## src/rtl/codeload_if.sv

```systemverilog
// Boot-loader signal bundle: UART rx/tx handshake, core-side code-RAM request and code-RAM port.
// master = the loader (codeload_ctrl); slave = the SoC side (UART, core, RAM wrapper).
interface codeload_if #(
    parameter int ADDR_WIDTH = 12
);
    logic                  rx_data_valid;
    logic [7:0]            rx_data;
    logic                  rx_error;
    logic                  tx_busy;
    logic                  tx_data_valid;
    logic [7:0]            tx_data;
    logic                  core_ce;
    logic                  core_we;
    logic [ADDR_WIDTH-1:0] core_addr;
    logic [31:0]           core_wdata;
    logic                  ram_ce;
    logic                  ram_we;
    logic [ADDR_WIDTH-1:0] ram_addr;
    logic [31:0]           ram_wdata;

    modport master (
        input  rx_data_valid, rx_data, rx_error, tx_busy,
        input  core_ce, core_we, core_addr, core_wdata,
        output tx_data_valid, tx_data,
        output ram_ce, ram_we, ram_addr, ram_wdata
    );

    modport slave (
        output rx_data_valid, rx_data, rx_error, tx_busy,
        output core_ce, core_we, core_addr, core_wdata,
        input  tx_data_valid, tx_data,
        input  ram_ce, ram_we, ram_addr, ram_wdata
    );
endinterface

```

## src/rtl/codeload_ctrl.sv

```systemverilog
// Boot sequencer: optionally loads a length-prefixed program image from the UART into code RAM,
// acknowledges with an XOR checksum, then releases the core and hands it the RAM port.
module codeload_ctrl #(
    parameter int ADDR_WIDTH     = 12,
    parameter int TIMEOUT_CYCLES = 1000000
) (
    input  logic       clk,
    input  logic       rst_n,
    input  logic       skip_load,
    codeload_if.master bus,
    output logic       core_rst_n,
    output logic       load_busy,
    output logic       load_error
);
    localparam int              TW        = $clog2(TIMEOUT_CYCLES + 1);
    localparam logic [TW-1:0]   TMO_LAST  = TW'(TIMEOUT_CYCLES - 1);
    localparam logic [32:0]     MAX_WORDS = 33'd1 << ADDR_WIDTH;

    typedef enum logic [2:0] {S_IDLE, S_LEN, S_DATA, S_ACK, S_RUN, S_ERR} state_t;

    state_t        state_q, state_d;
    logic [31:0]   wc_q, wc_d;
    logic [31:0]   word_q, word_d;
    logic [31:0]   idx_q, idx_d;
    logic [1:0]    bcnt_q, bcnt_d;
    logic [7:0]    csum_q, csum_d;
    logic [TW-1:0] tmo_q, tmo_d;
    logic          got_q, got_d;
    logic          wr_q, wr_d;
    logic          sent_q, sent_d;
    logic          crst_q;

    logic          loading, byte_ok, timeout, last_wr;
    logic [31:0]   len_full;

    assign loading  = (state_q == S_LEN) || (state_q == S_DATA);
    assign byte_ok  = loading && bus.rx_data_valid && !bus.rx_error;
    assign len_full = {bus.rx_data, wc_q[31:8]};
    // The watchdog only arms once the first length byte has been seen.
    assign timeout  = loading && got_q && !bus.rx_data_valid && (tmo_q == TMO_LAST);
    assign last_wr  = wr_q && (idx_q == wc_q - 32'd1);

    always_ff @(posedge clk or negedge rst_n) begin
        if (!rst_n) state_q <= S_IDLE;
        else        state_q <= state_d;
    end

    always_comb begin
        state_d = state_q;
        case (state_q)
            S_IDLE: state_d = skip_load ? S_RUN : S_LEN;
            S_LEN: begin
                if (bus.rx_error || timeout) begin
                    state_d = S_ERR;
                end else if (byte_ok && (bcnt_q == 2'd3)) begin
                    if (len_full == 32'd0)                   state_d = S_ACK;
                    else if ({1'b0, len_full} > MAX_WORDS)   state_d = S_ERR;
                    else                                     state_d = S_DATA;
                end
            end
            S_DATA: begin
                if (bus.rx_error || timeout) state_d = S_ERR;
                else if (last_wr)            state_d = S_ACK;
            end
            S_ACK:   if (!bus.tx_busy) state_d = S_RUN;
            S_RUN:   state_d = S_RUN;
            S_ERR:   state_d = S_ERR;
            default: state_d = S_IDLE;
        endcase
    end

    // Bytes shift in LSB first; the write pulse is the cycle after the 4th data byte.
    always_comb begin
        wc_d   = wc_q;
        word_d = word_q;
        idx_d  = idx_q;
        bcnt_d = bcnt_q;
        csum_d = csum_q;
        tmo_d  = tmo_q;
        got_d  = got_q;
        wr_d   = 1'b0;
        sent_d = sent_q;
        if (byte_ok) begin
            csum_d = csum_q ^ bus.rx_data;
            bcnt_d = bcnt_q + 2'd1;
            tmo_d  = '0;
            got_d  = 1'b1;
            if (state_q == S_LEN) begin
                wc_d = len_full;
                if (bcnt_q == 2'd3) idx_d = 32'd0;
            end else begin
                word_d = {bus.rx_data, word_q[31:8]};
                wr_d   = (bcnt_q == 2'd3);
            end
        end else if (loading && got_q) begin
            tmo_d = tmo_q + TW'(1);
        end
        if (wr_q) idx_d = idx_q + 32'd1;
        if ((state_q == S_ERR) && !bus.tx_busy) sent_d = 1'b1;
    end

    always_ff @(posedge clk or negedge rst_n) begin
        if (!rst_n) begin
            wc_q   <= '0;
            word_q <= '0;
            idx_q  <= '0;
            bcnt_q <= '0;
            csum_q <= '0;
            tmo_q  <= '0;
            got_q  <= 1'b0;
            wr_q   <= 1'b0;
            sent_q <= 1'b0;
            crst_q <= 1'b0;
        end else begin
            wc_q   <= wc_d;
            word_q <= word_d;
            idx_q  <= idx_d;
            bcnt_q <= bcnt_d;
            csum_q <= csum_d;
            tmo_q  <= tmo_d;
            got_q  <= got_d;
            wr_q   <= wr_d;
            sent_q <= sent_d;
            crst_q <= (state_q == S_RUN);
        end
    end

    always_comb begin
        load_busy         = loading;
        load_error        = (state_q == S_ERR);
        core_rst_n        = crst_q;
        bus.tx_data_valid = 1'b0;
        bus.tx_data       = 8'h00;
        bus.ram_ce        = 1'b0;
        bus.ram_we        = 1'b0;
        bus.ram_addr      = '0;
        bus.ram_wdata     = 32'd0;
        case (state_q)
            S_RUN: begin
                bus.ram_ce    = bus.core_ce;
                bus.ram_we    = bus.core_we;
                bus.ram_addr  = bus.core_addr;
                bus.ram_wdata = bus.core_wdata;
            end
            S_DATA: begin
                if (wr_q) begin
                    bus.ram_ce    = 1'b1;
                    bus.ram_we    = 1'b1;
                    bus.ram_addr  = idx_q[ADDR_WIDTH-1:0];
                    bus.ram_wdata = word_q;
                end
            end
            S_ACK: begin
                if (!bus.tx_busy) begin
                    bus.tx_data_valid = 1'b1;
                    bus.tx_data       = csum_q;
                end
            end
            S_ERR: begin
                if (!bus.tx_busy && !sent_q) begin
                    bus.tx_data_valid = 1'b1;
                    bus.tx_data       = 8'hEE;
                end
            end
            default: ;
        endcase
    end
endmodule

```

## src/flat_wrapper.sv

```systemverilog
// flat-port wrapper written by rule: the top's interface ports become plain ports
module codeload_ctrl_flat 
#(
    parameter int ADDR_WIDTH     = 12,
    parameter int TIMEOUT_CYCLES = 1000000
)
  (clk, rst_n, skip_load, core_rst_n, load_busy, load_error, bus_rx_data_valid, bus_rx_data, bus_rx_error, bus_tx_busy, bus_core_ce, bus_core_we, bus_core_addr, bus_core_wdata, bus_tx_data_valid, bus_tx_data, bus_ram_ce, bus_ram_we, bus_ram_addr, bus_ram_wdata);
  codeload_if #(.ADDR_WIDTH(ADDR_WIDTH)) bus_i ();
  input  logic clk;
  input  logic rst_n;
  input  logic skip_load;
  output logic core_rst_n;
  output logic load_busy;
  output logic load_error;
  input wire logic [$bits(bus_i.rx_data_valid)-1:0] bus_rx_data_valid;
  input wire logic [$bits(bus_i.rx_data)-1:0] bus_rx_data;
  input wire logic [$bits(bus_i.rx_error)-1:0] bus_rx_error;
  input wire logic [$bits(bus_i.tx_busy)-1:0] bus_tx_busy;
  input wire logic [$bits(bus_i.core_ce)-1:0] bus_core_ce;
  input wire logic [$bits(bus_i.core_we)-1:0] bus_core_we;
  input wire logic [$bits(bus_i.core_addr)-1:0] bus_core_addr;
  input wire logic [$bits(bus_i.core_wdata)-1:0] bus_core_wdata;
  output wire logic [$bits(bus_i.tx_data_valid)-1:0] bus_tx_data_valid;
  output wire logic [$bits(bus_i.tx_data)-1:0] bus_tx_data;
  output wire logic [$bits(bus_i.ram_ce)-1:0] bus_ram_ce;
  output wire logic [$bits(bus_i.ram_we)-1:0] bus_ram_we;
  output wire logic [$bits(bus_i.ram_addr)-1:0] bus_ram_addr;
  output wire logic [$bits(bus_i.ram_wdata)-1:0] bus_ram_wdata;
  assign bus_i.rx_data_valid = bus_rx_data_valid;
  assign bus_i.rx_data = bus_rx_data;
  assign bus_i.rx_error = bus_rx_error;
  assign bus_i.tx_busy = bus_tx_busy;
  assign bus_i.core_ce = bus_core_ce;
  assign bus_i.core_we = bus_core_we;
  assign bus_i.core_addr = bus_core_addr;
  assign bus_i.core_wdata = bus_core_wdata;
  assign bus_tx_data_valid = bus_i.tx_data_valid;
  assign bus_tx_data = bus_i.tx_data;
  assign bus_ram_ce = bus_i.ram_ce;
  assign bus_ram_we = bus_i.ram_we;
  assign bus_ram_addr = bus_i.ram_addr;
  assign bus_ram_wdata = bus_i.ram_wdata;
  codeload_ctrl #(.ADDR_WIDTH(ADDR_WIDTH), .TIMEOUT_CYCLES(TIMEOUT_CYCLES)) u_core (.clk(clk), .rst_n(rst_n), .skip_load(skip_load), .bus(bus_i), .core_rst_n(core_rst_n), .load_busy(load_busy), .load_error(load_error));
endmodule
```

## config.mk

```make
export PLATFORM = ihp-sg13g2
export DESIGN_NAME = codeload_ctrl_flat
export DESIGN_NICKNAME = d
export VERILOG_FILES = /design/src/rtl/codeload_if.sv /design/src/rtl/codeload_ctrl.sv /design/src/flat_wrapper.sv
export SDC_FILE = /design/constraint.sdc
export NUM_CORES = 1
export LEC_CHECK = 0
export ABC_CLOCK_PERIOD_IN_PS = 3350
export BUFFER_PORTS_ARGS = -buffer_cell sg13g2_buf_4
export CORE_MARGIN = 25
export CORE_UTILIZATION = 45
export DETAILED_ROUTE_END_ITERATION = 12
export PLACE_DENSITY_LB_ADDON = 0.1
export SLEW_MARGIN = 20
export SYNTH_ARGS = -nofsm -noshare
export SYNTH_HDL_FRONTEND = slang
export SYNTH_SLANG_ARGS = --single-unit
```

## constraint.sdc

```tcl
create_clock -name clk -period 3.35 [get_ports clk]
set_input_delay 0.335 -clock clk [delete_from_list [all_inputs] [get_ports clk]]
set_output_delay 0.335 -clock clk [all_outputs]
set_load 0.05 [all_outputs]
```

==> impl_metrics.tcl, run 1 <==
set metrics [dict create \
    status "finished, violations left" \
    violations "fanout limit" \
    drv_slew 0 \
    ant_nets 0 \
    crit_fanout 8 \
    synthTopCellsByArea "dfrbpq_1 47%, mux2_1 8.9%, a22oi_1 4.6%" \
    io_buffers 117 \
    final_cell_mix "133 x dfrbpq_1, 117 x buf_4, 81 x inv_1, 68 x mux2_1, 60 x buf_1" \
    cts_resized 0 \
    required_ns 3.01 \
    pre_cts_slack_ns 1.16 \
    clockBufferDepth 3 \
    cts_tree "built" \
    num_rows 45 \
    rsz0062_at_grt "no" \
    r2r_setup_slack_ns 1.20 \
    cp-start-kind "flip-flop" \
    crit_slowest_cell "and2_1" \
    vias 6290 \
    crit_path_frequent_cell "buf_1" \
    initial_utilization_pct 46.5 \
    drt_iter0_drc 398 \
    hp-start "bus_rx_data[0]" \
    clkSinkCount 133 \
    hpwlAfterDp_um 22800 \
    die_w_um 225 \
    cts_setup_buffers 0 \
    criticalPathCategory "reg -> out" \
    critPathMaxStageDelay_ns 0.23 \
    yosysWarnings 1 \
    yosys_register_bits 133 \
    grt_pass1_vias 6450 \
    drc 0 \
    grt_usage_pct 7.64 \
    tns_ns 0 \
    r2r_cells 9 \
    syn_inst 818 \
    synth_top_cell_by_area "dfrbpq_1" \
    fmax_ghz 0.442 \
    grt_overflow_total 0 \
    yosysSeqAreaShare_pct 47.2 \
    tightest_slew_ns 0.579 \
    clk_latency_ns 0.37 \
    grt_pass1_wl_um 45400 \
    hold_violations 0 \
    fin_crit_sh_pct 67.5 \
    synth.distinct_cells 33 \
    area_delta_synth_final_pct 21.4 \
    numCtsBuffers 49 \
    dr_wl_metal4_um 791 \
    synth.net_count 878 \
    holdPathEnd "u_core.csum_q[0]" \
    cts_root_buf "buf_8" \
    skew_ns 0.0100 \
    worstPathCellList "inv_1 -> nand2_1 -> nor2_1 -> and2_1 -> buf_1 -> buf_1 -> buf_1 -> a22oi_1 -> inv_1 -> buf_4" \
    setup_viol 0 \
    hp-class "in -> reg" \
    cts.hold.buffers_added 0 \
    syn_area_um2 13800 \
    wl_um 29200 \
    die_area_um2 50700 \
    r2r-start "u_core.idx_q[0]" \
    dr_wl_metal3_um 13500 \
    drv_fanout 1 \
    r2r_end "u_core.idx_q[21]" \
    maxCapViolations 0 \
    grt_max_degree 17 \
    arrival_ns 1.93 \
    io_pins 118 \
    peakVddDrop_mv 2.37 \
    nWellTaps 0 \
    end_kind "output pin" \
    routedLengthmetal2_um 14900 \
    whs_path_depth 3 \
    clk_pin_slew_ns 0.02 \
    coreArea_um2 29700 \
    min_period_ns 2.26 \
    slew_headroom_pct 76.9 \
    h-tree-depth 5 \
    synth_top_area_share_pct 47.2 \
    routed_via_density 6.48 \
    p_leak_uw 0.944 \
    nNetsFinal 1027 \
    antennaDiodeCount 0 \
    avgSynthCellArea_um2 16.9 \
    layout_commonest_cell "dfrbpq_1" \
    fin_ws_ns 1.09 \
    place.gp.congestion 0.597 \
    drt-pass1-iter-count 4 \
    p_per_area_nw_per_um2 248 \
    wl_per_cell_um 30.1 \
    fillCellCount 1563 \
    dieHeight_um 225 \
    drive_above_1_share_pct 18.0 \
    antenna_found_initial 0 \
    ys.flop_type "dfrbpq_1" \
]
synthesized netlist by cell type (6+ instances only):
master / instances
or3_1: 7
nand3_1: 45
nand3b_1: 8
xnor2_1: 43
and4_1: 13
nor4_1: 14
buf_2: 7
inv_1: 76
a21oi_1: 10
nand2b_1: 8
and2_1: 11
a22oi_1: 59
nor2_1: 35
and3_1: 8
buf_1: 61
a21o_1: 16
nor3_1: 27
dfrbpq_1: 133
or2_1: 11
buf_4: 6
nand2_1: 43
nand4_1: 16
o21ai_1: 37
mux2_1: 68
xor2_1: 27
worst max-delay path: cells and delay by family (launching register included):
kind / cells / cell delay, ns
and+or+nand+nor: 3 / 0.47
AOI/OAI and AO/OA: 1 / 0.10
buffers and inverters: 6 / 0.80
DFF: 1 / 0.19
per-layer routing:
layer | track usage, % | part of all wire (%) | vias up
Metal1 | - | - | 3238
Metal2 | 18.3 | 51 | 2934
Metal3 | 12.7 | 46 | 118
Metal4 | 0.137 | 2.7 | 0
Metal5 | 0 | 0 | -
sequential cells by signal (all words and copies together) (netlist names):
signal / cells
u_core.word_q: 32
u_core.wc_q: 32
u_core.tmo_q: 20
u_core.csum_q: 8
u_core.sent_q: 1
u_core.state_q: 3
u_core.got_q: 1
u_core.idx_q: 32
u_core.bcnt_q: 2
u_core.wr_q: 1
u_core.core_rst_n: 1
cells by family after synthesis:
logic type,count (synthesis),synth area share [%]
and+or+nand+nor,264,18.6
buffers and inverters,155,8.14
DFF,133,47.2
AOI/OAI and AO/OA,128,9.82
xor gates and xnor gates,70,7.35
muxes,68,8.93
report_power, final:
part / switching [uW] / internal (uW)
clock: 582 / 1420
combinational: 34.9 / 37.2
sequential: 0.465 / 2080
through the flow:
step | std cells | power (uW) | hold slack [ns] | area [um2] | util (%)
floorplan | 818 | 2100 | 0.249 | 13800 | -
global placement | 916 | 2170 | 0.272 | 15200 | 51.3
detailed placement | 916 | 2170 | 0.274 | 15200 | 51.3
CTS | 970 | 4170 | 0.154 | 16800 | 56.4
global route | 970 | 4250 | 0.143 | 16800 | 56.4
finish | 970 | 4150 | 0.164 | 16800 | 56.4
cell type report:
cell class | instances | area (um2) | area share [%]
flip-flops and latches | 133 | 6520 | 38.8
multi-input cells | 530 | 6180 | 36.8
repair buffers | 177 | 2130 | 12.7
clock buffers | 49 | 1500 | 8.97
inverters | 76 | 414 | 2.47
clock inverters | 5 | 27.2 | 0.162
worst max-delay path by stage:
| stage | startpoint | endpoint | slack, ns |
|---|---|---|---|
| after floorplan | u_core.wc_q[10] | u_core.state_q[0] | 1.73 |
| after global placement | u_core.idx_q[0] | u_core.idx_q[21] | 1.23 |
| after detailed placement | u_core.idx_q[2] | u_core.idx_q[21] | 1.16 |
| after CTS | u_core.state_q[2] | bus_ram_addr[8] | 1.07 |
| after global routing | u_core.state_q[2] | bus_ram_wdata[14] | 0.90 |
| final | u_core.state_q[2] | bus_ram_addr[8] | 1.09 |
(Power assumes the default switching activity.)
==> run 2: changes to the inputs <==
Settings changed: ABC_AREA set to 1, ABC_CLOCK_PERIOD_IN_PS 3350 to 2000.
Clock period 3.35 ns to 2 ns, I/O delays scaled along.
==> run 2 against run 1 <==
The run ends with fanout limit, setup timing unresolved. Die area down 2.0%. Worst setup slack worse by 1.1 ns. Final cell count up 32%. Via count up 11%. Sequential cell count unchanged. Combinational power rose to 47 times the previous value. Design area up 7.4%. Hold slack worse by 0.13 ns.
==> impl_metrics.tcl, run 2 <==
set metrics [dict create \
    status "finished, violations left" \
    violations "fanout limit, setup timing" \
    hold_violations 0 \
    synth.distinct_cells 31 \
    rsz0062_at_grt "yes" \
    drive_above_1_share_pct 22.3 \
    fin_ws_ns -0.0548 \
    reg_top3 "u_core.idx_q: 32 flops, u_core.wc_q: 32 flops, u_core.word_q: 32 flops" \
    wl_per_cell_um 22.6 \
    io_buffers 117 \
    nNetsFinal 1340 \
    layout_commonest_cell "nand2_1" \
    fmax_ghz 0.487 \
    io_pins 118 \
    synth_most_common_cell "nand2_1" \
    peakVddDrop_mv 10.9 \
    final_cell_mix "218 x nand2_1, 153 x buf_1, 135 x inv_1, 128 x dfrbpq_1, 122 x buf_4" \
    initial_utilization_pct 45.9 \
    drt_iter0_drc 284 \
    hp-class "in -> reg" \
    drv_fanout 1 \
    criticalPathCategory "reg -> reg" \
    layoutNonFillerInstCount 1283 \
    arrival_ns 2.30 \
    drc 0 \
    area_delta_synth_final_pct 33.9 \
    antennaDiodeCount 0 \
    clkSinkCount 133 \
    syn_area_um2 13500 \
    num_rows 45 \
    antenna_found_initial 0 \
    required_ns 2.24 \
    yosys_register_bits 133 \
    p_per_area_nw_per_um2 661 \
    syn_inst 973 \
    cts_root_buf "buf_8" \
    fin_hold_ws_ns 0.0314 \
    yosysSeqAreaShare_pct 48.4 \
    nWellTaps 0 \
    clk_latency_ns 0.37 \
    clockBufferDepth 3 \
    synth_top_cell_by_area "dfrbpq_1" \
    skew_ns 0.00524 \
    numCtsBuffers 49 \
    cts_tree "built" \
    slew_headroom_pct 87.9 \
    die_area_um2 49700 \
    coreArea_um2 29300 \
    drv_slew 0 \
    grt_pass1_vias 7030 \
    ant_nets 0 \
    p_leak_uw 0.826 \
    tns_ns -0.0927 \
    avgSynthCellArea_um2 13.8 \
    end_kind "flip-flop" \
    grt_overflow_total 0 \
    maxCapViolations 0 \
    synth.net_count 1033 \
    hpwlAfterDp_um 22500 \
    ys.flop_type "dfrbpq_1" \
    h-tree-depth 5 \
    place.gp.congestion 0.537 \
    yosysWarnings 1 \
    grt_usage_pct 7.74 \
    min_period_ns 2.05 \
    setup_viol 4 \
    grt_pass1_wl_um 44500 \
    wl_um 29000 \
    yosys-top-cells-count "230 x nand2_1, 136 x inv_1, 133 x dfrbpq_1" \
    dp_cells 1174 \
    fin_crit_sh_pct 103 \
    grt_max_degree 17 \
    synth_top_area_share_pct 48.4 \
    vias 6993 \
    clk_pin_slew_ns 0.03 \
    drt-pass1-iter-count 5 \
    dieHeight_um 223 \
    die_w_um 223 \
    crit_fanout 3 \
    routed_via_density 5.45 \
    tightest_slew_ns 0.304 \
    cp-start-kind "flip-flop" \
    synthTopCellsByArea "dfrbpq_1 48%, nand2_1 12%, o21ai_1 8.2%" \
]
==> run 2: changes by cell type after synthesis, moves of 13 or more <==
cell	change
and4_1	-13
xor2_1	-23
o21ai_1	+84
mux2_1	-68
a21o_1	-13
nand2_2	+17
nand2_1	+187
buf_1	-27
inv_1	+60
nor2_1	+34
a22oi_1	-51
a21oi_1	+24
==> run 2: timing repair <==
action	in CTS	in global routing
setup buffers	38	27
hold endpoints to repair	0	2
hold buffers	0	2
endpoints found under the setup margin	45	76
resized for setup	23	41
pin swaps	20	25
==> run 2: path summary, 6_finish.rpt <==
| path | startpoint | endpoint | slack, ns | cells after the start |
|---|---|---|---|---|
| worst min register to register | u_core.csum_q[1] | u_core.csum_q[1] | 0.28 | 1 |
| worst min-delay path | bus_rx_data[4] | u_core.csum_q[4] | 0.03 | 3 |
| worst max-delay path | u_core.state_q[2] | u_core.tmo_q[19] | -0.05 | 24 |
| max in group asynchronous | rst_n | u_core.wc_q[14] | 1.41 | 3 |
| worst max register to register | u_core.state_q[2] | u_core.tmo_q[19] | -0.05 | 24 |
| min in group asynchronous | rst_n | u_core.word_q[23] | 0.20 | 2 |
==> run 2: power breakdown <==
part           switching [uW]  internal [uW]  total [uW]
combinational            2000           1390        3390
sequential                434           4730        5170
clock                     971           2370        3350
total                    3400           8500       11900
==> run 2: worst max-delay path, stage by stage, from the launching register on <==
cell and delay (ns):
dfrbpq_2 0.20, nor2_2 0.09, nand2_2 0.07, nand2_2 0.05
nand2_2 0.05, nor2b_2 0.06, nand2_2 0.06, nor2b_2 0.08
nand2_2 0.07, nor2b_2 0.07, nand2_2 0.07, nor4_2 0.11
buf_1 0.11, nand2_2 0.06, nor2b_2 0.06, nand2_2 0.06
nor2_2 0.07, nand2_2 0.06, nor2b_2 0.07, nand2_2 0.07
nor2b_2 0.08, nand2_2 0.08, nor2b_2 0.08, xnor2_1 0.10
nor2_1 0.04
==> run 2: logic make-up (layout without fill, tap and decap cells) <==
group | after synthesis | in the layout | share of synthesized area [%]
buffers and inverters | 177 | 487 | 7.90
XOR/XNOR | 36 | 36 | 3.88
AO/OA/AOI/OAI | 167 | 167 | 11.5
AND/OR/NAND/NOR | 460 | 460 | 28.3
flip-flops | 133 | 133 | 48.4
==> run 2: layer usage <==
layer | GRT usage [%] | share of wire, % | routed length [um] | up-vias
Metal5 | 0 | 0 | 0 | -
Metal4 | 0.116 | 2.9 | 849 | 0
Metal3 | 12.7 | 46 | 13200 | 127
Metal2 | 18.8 | 52 | 14900 | 3020
Metal1 | - | - | - | 3846
==> run 2: layout make-up <==
class | count | area, um2
Fill cell | 1599 | 11300
Multi-Input combinational cell | 663 | 6090
Clock inverter | 5 | 27.2
Sequential cell | 133 | 6520
Timing Repair Buffer | 293 | 3090
Inverter | 140 | 780
Clock buffer | 49 | 1500
==> run 2: through the flow <==
stage	total power (uW)	area, um2	util [%]	worst slack [ns]
after floorplan	7260	13500	-	-0.0670
after global placement	8420	15800	53.9	-0.0928
after detailed placement	8450	15800	53.9	-0.118
after CTS	11900	17700	60.5	-0.0132
after global routing	12500	18000	61.5	-0.255
final	11900	18000	61.5	-0.0548
==> run 3: changes to the inputs <==
Settings changed: HOLD_SLACK_MARGIN set to 0.06.
==> run 3 against run 2 <==
The run still ends with fanout limit, setup timing unresolved. Wire length grew 0.49%. Critical path depth unchanged. Sequential share of layout area shrank 0.23 points. Register-to-register slack about the same. Via count is 0.74% higher. Largest cell class unchanged.
==> impl_metrics.tcl, run 3 (same netlist as run 2, synthesis figures left out) <==
set metrics [dict create \
    io_buffers 117 \
    peakVddDrop_mv 10.2 \
    nWellTaps 0 \
    drt-pass1-iter-count 5 \
    routed.top_layer "Metal4" \
    tightest_slew_ns 0.302 \
    h-tree-depth 5 \
    postLayoutCoreUtil_pct 61.8 \
    dr_wl_metal3_um 13300 \
    fillCellCount 1590 \
    ant_nets 0 \
    p_per_area_nw_per_um2 657 \
    wl_per_cell_um 22.6 \
    rsz0062_at_grt "yes" \
    crit_fanout 3 \
    cts_tree "built" \
    numCtsBuffers 49 \
    routed_via_density 5.46 \
    cp-start-kind "flip-flop" \
    drive_above_1_share_pct 22.2 \
    wl_um 29100 \
    drv_fanout 1 \
    slew_headroom_pct 88.0 \
    power_frac_clock_pct 28.1 \
    cts_root_buf "buf_8" \
    place.gp.congestion 0.537 \
    min_period_ns 2.06 \
    die_area_um2 49700 \
    setup_viol 4 \
    p_leak_uw 0.822 \
    clk_latency_ns 0.37 \
    antenna_found_initial 0 \
    die_w_um 223 \
    reg_top3 "u_core.idx_q: 32 flops, u_core.wc_q: 32 flops, u_core.word_q: 32 flops" \
    end_kind "flip-flop" \
    final_area_um2 18100 \
    maxCapViolations 0 \
    grt_overflow_total 0 \
    status "finished, violations left" \
    skew_ns 0.00554 \
    dr_wl_metal4_um 827 \
    hp-class "in -> async" \
    drc 0 \
    drv_slew 0 \
    clk_pin_slew_ns 0.03 \
    antennaDiodeCount 0 \
    vias 7045 \
    clkSinkCount 133 \
    clockBufferDepth 3 \
    grt_usage_pct 7.77 \
    p_sw_share_pct 28.6 \
    hold_violations 0 \
    pwr-share-seq_pct 43.4 \
    grt_pass1_vias 7058 \
    io_pins 118 \
    drt_iter0_drc 285 \
    dp_cells 1174 \
    initial_utilization_pct 45.9 \
    area_delta_synth_final_pct 34.7 \
    final_cell_mix "218 x nand2_1, 153 x buf_1, 135 x inv_1, 128 x dfrbpq_1, 122 x buf_4" \
    nNetsFinal 1347 \
    required_ns 2.24 \
    routedLengthmetal2_um 15000 \
    violations "fanout limit, setup timing" \
    placed_area_um2 15800 \
    fmax_ghz 0.487 \
    p_int_uw 8510 \
    grt_pass1_wl_um 44700 \
    layoutNonFillerInstCount 1290 \
    arrival_ns 2.30 \
    grt_max_degree 17 \
    fin_crit_sh_pct 103 \
    coreArea_um2 29300 \
    p_sw_uw 3410 \
    num_rows 45 \
    comb_power_share_pct 28.5 \
    hpwlAfterDp_um 22500 \
    layout_commonest_cell "nand2_1" \
    fin_ws_ns -0.0552 \
    dieHeight_um 223 \
    criticalPathCategory "reg -> reg" \
]
## run 3: cell types whose count changed in the layout (fill, tap and decap cells not counted)
cell	delta
dlygate4sd3_1	+7
## run 3: final timing paths
check	startpoint	to	slack, ns	depth (start not counted)
worst max register to register	u_core.state_q[2]	u_core.tmo_q[19]	-0.06	24
min in group clk	skip_load	u_core.state_q[0]	0.20	5
worst min register to register	u_core.csum_q[0]	u_core.csum_q[0]	0.28	1
worst max-delay path	u_core.state_q[2]	u_core.tmo_q[19]	-0.06	24
worst min-delay path	rst_n	u_core.word_q[23]	0.20	2
max in group asynchronous	rst_n	u_core.wc_q[14]	1.41	3
## run 3: power by group through the flow
stage                     Sequential (uW)  Combinational (uW)  Clock (uW)
after floorplan                      5060                2200           0
after global placement               5170                3250           0
after detailed placement             5170                3280           0
after CTS                            5160                3380        3370
after global routing                 5250                3760        3520
final                                5170                3400        3350
## run 3: area by class of cell
cell class / instances / area, um2 / area share [%]
repair buffers: 300 / 3200 / 17.7
multi-input cells: 663 / 6090 / 33.6
flip-flops and latches: 133 / 6520 / 36.0
clock inverters: 5 / 27.2 / 0.150
inverters: 140 / 780 / 4.30
clock buffers: 49 / 1500 / 8.30
## run 3: timing repair
item | in CTS | in global routing
setup buffers | 38 | 27
pin swaps | 20 | 25
endpoints found under the setup margin | 45 | 76
hold buffers | 9 | 0
gates resized for setup | 23 | 41
hold endpoints to repair | 25 | 0
## run 3: routing by layer
metal   global-route usage (%)  up-vias
Metal4                   0.116        0
Metal5                       0        -
Metal3                    12.7      126
Metal1                       -     3860
Metal2                    19.0     3059
## run 3: through the flow
step / worst slack [ns] / TNS [ns] / hold WS [ns] / total power, uW
finish: -0.0552 / -0.105 / 0.200 / 11900
detailed placement: -0.118 / -0.418 / 0.271 / 8450
floorplan: -0.0670 / -0.132 / 0.258 / 7260
CTS: -0.0132 / -0.0305 / 0.184 / 11900
global route: -0.255 / -2.60 / 0.185 / 12500
global placement: -0.0928 / -0.221 / 0.271 / 8420
## run 3: critical path, stage by stage, from the launching register on
cell,delay (ns)
dfrbpq_2,0.20
nor2_2,0.09
nand2_2,0.07
nand2_2,0.05
nand2_2,0.05
nor2b_2,0.06
nand2_2,0.06
nor2b_2,0.08
nand2_2,0.07
nor2b_2,0.07
nand2_2,0.07
nor4_2,0.11
buf_1,0.11
nand2_2,0.06
nor2b_2,0.06
nand2_2,0.06
nor2_2,0.07
nand2_2,0.06
nor2b_2,0.07
nand2_2,0.07
nor2b_2,0.08
nand2_2,0.08
nor2b_2,0.08
xnor2_1,0.10
nor2_1,0.04
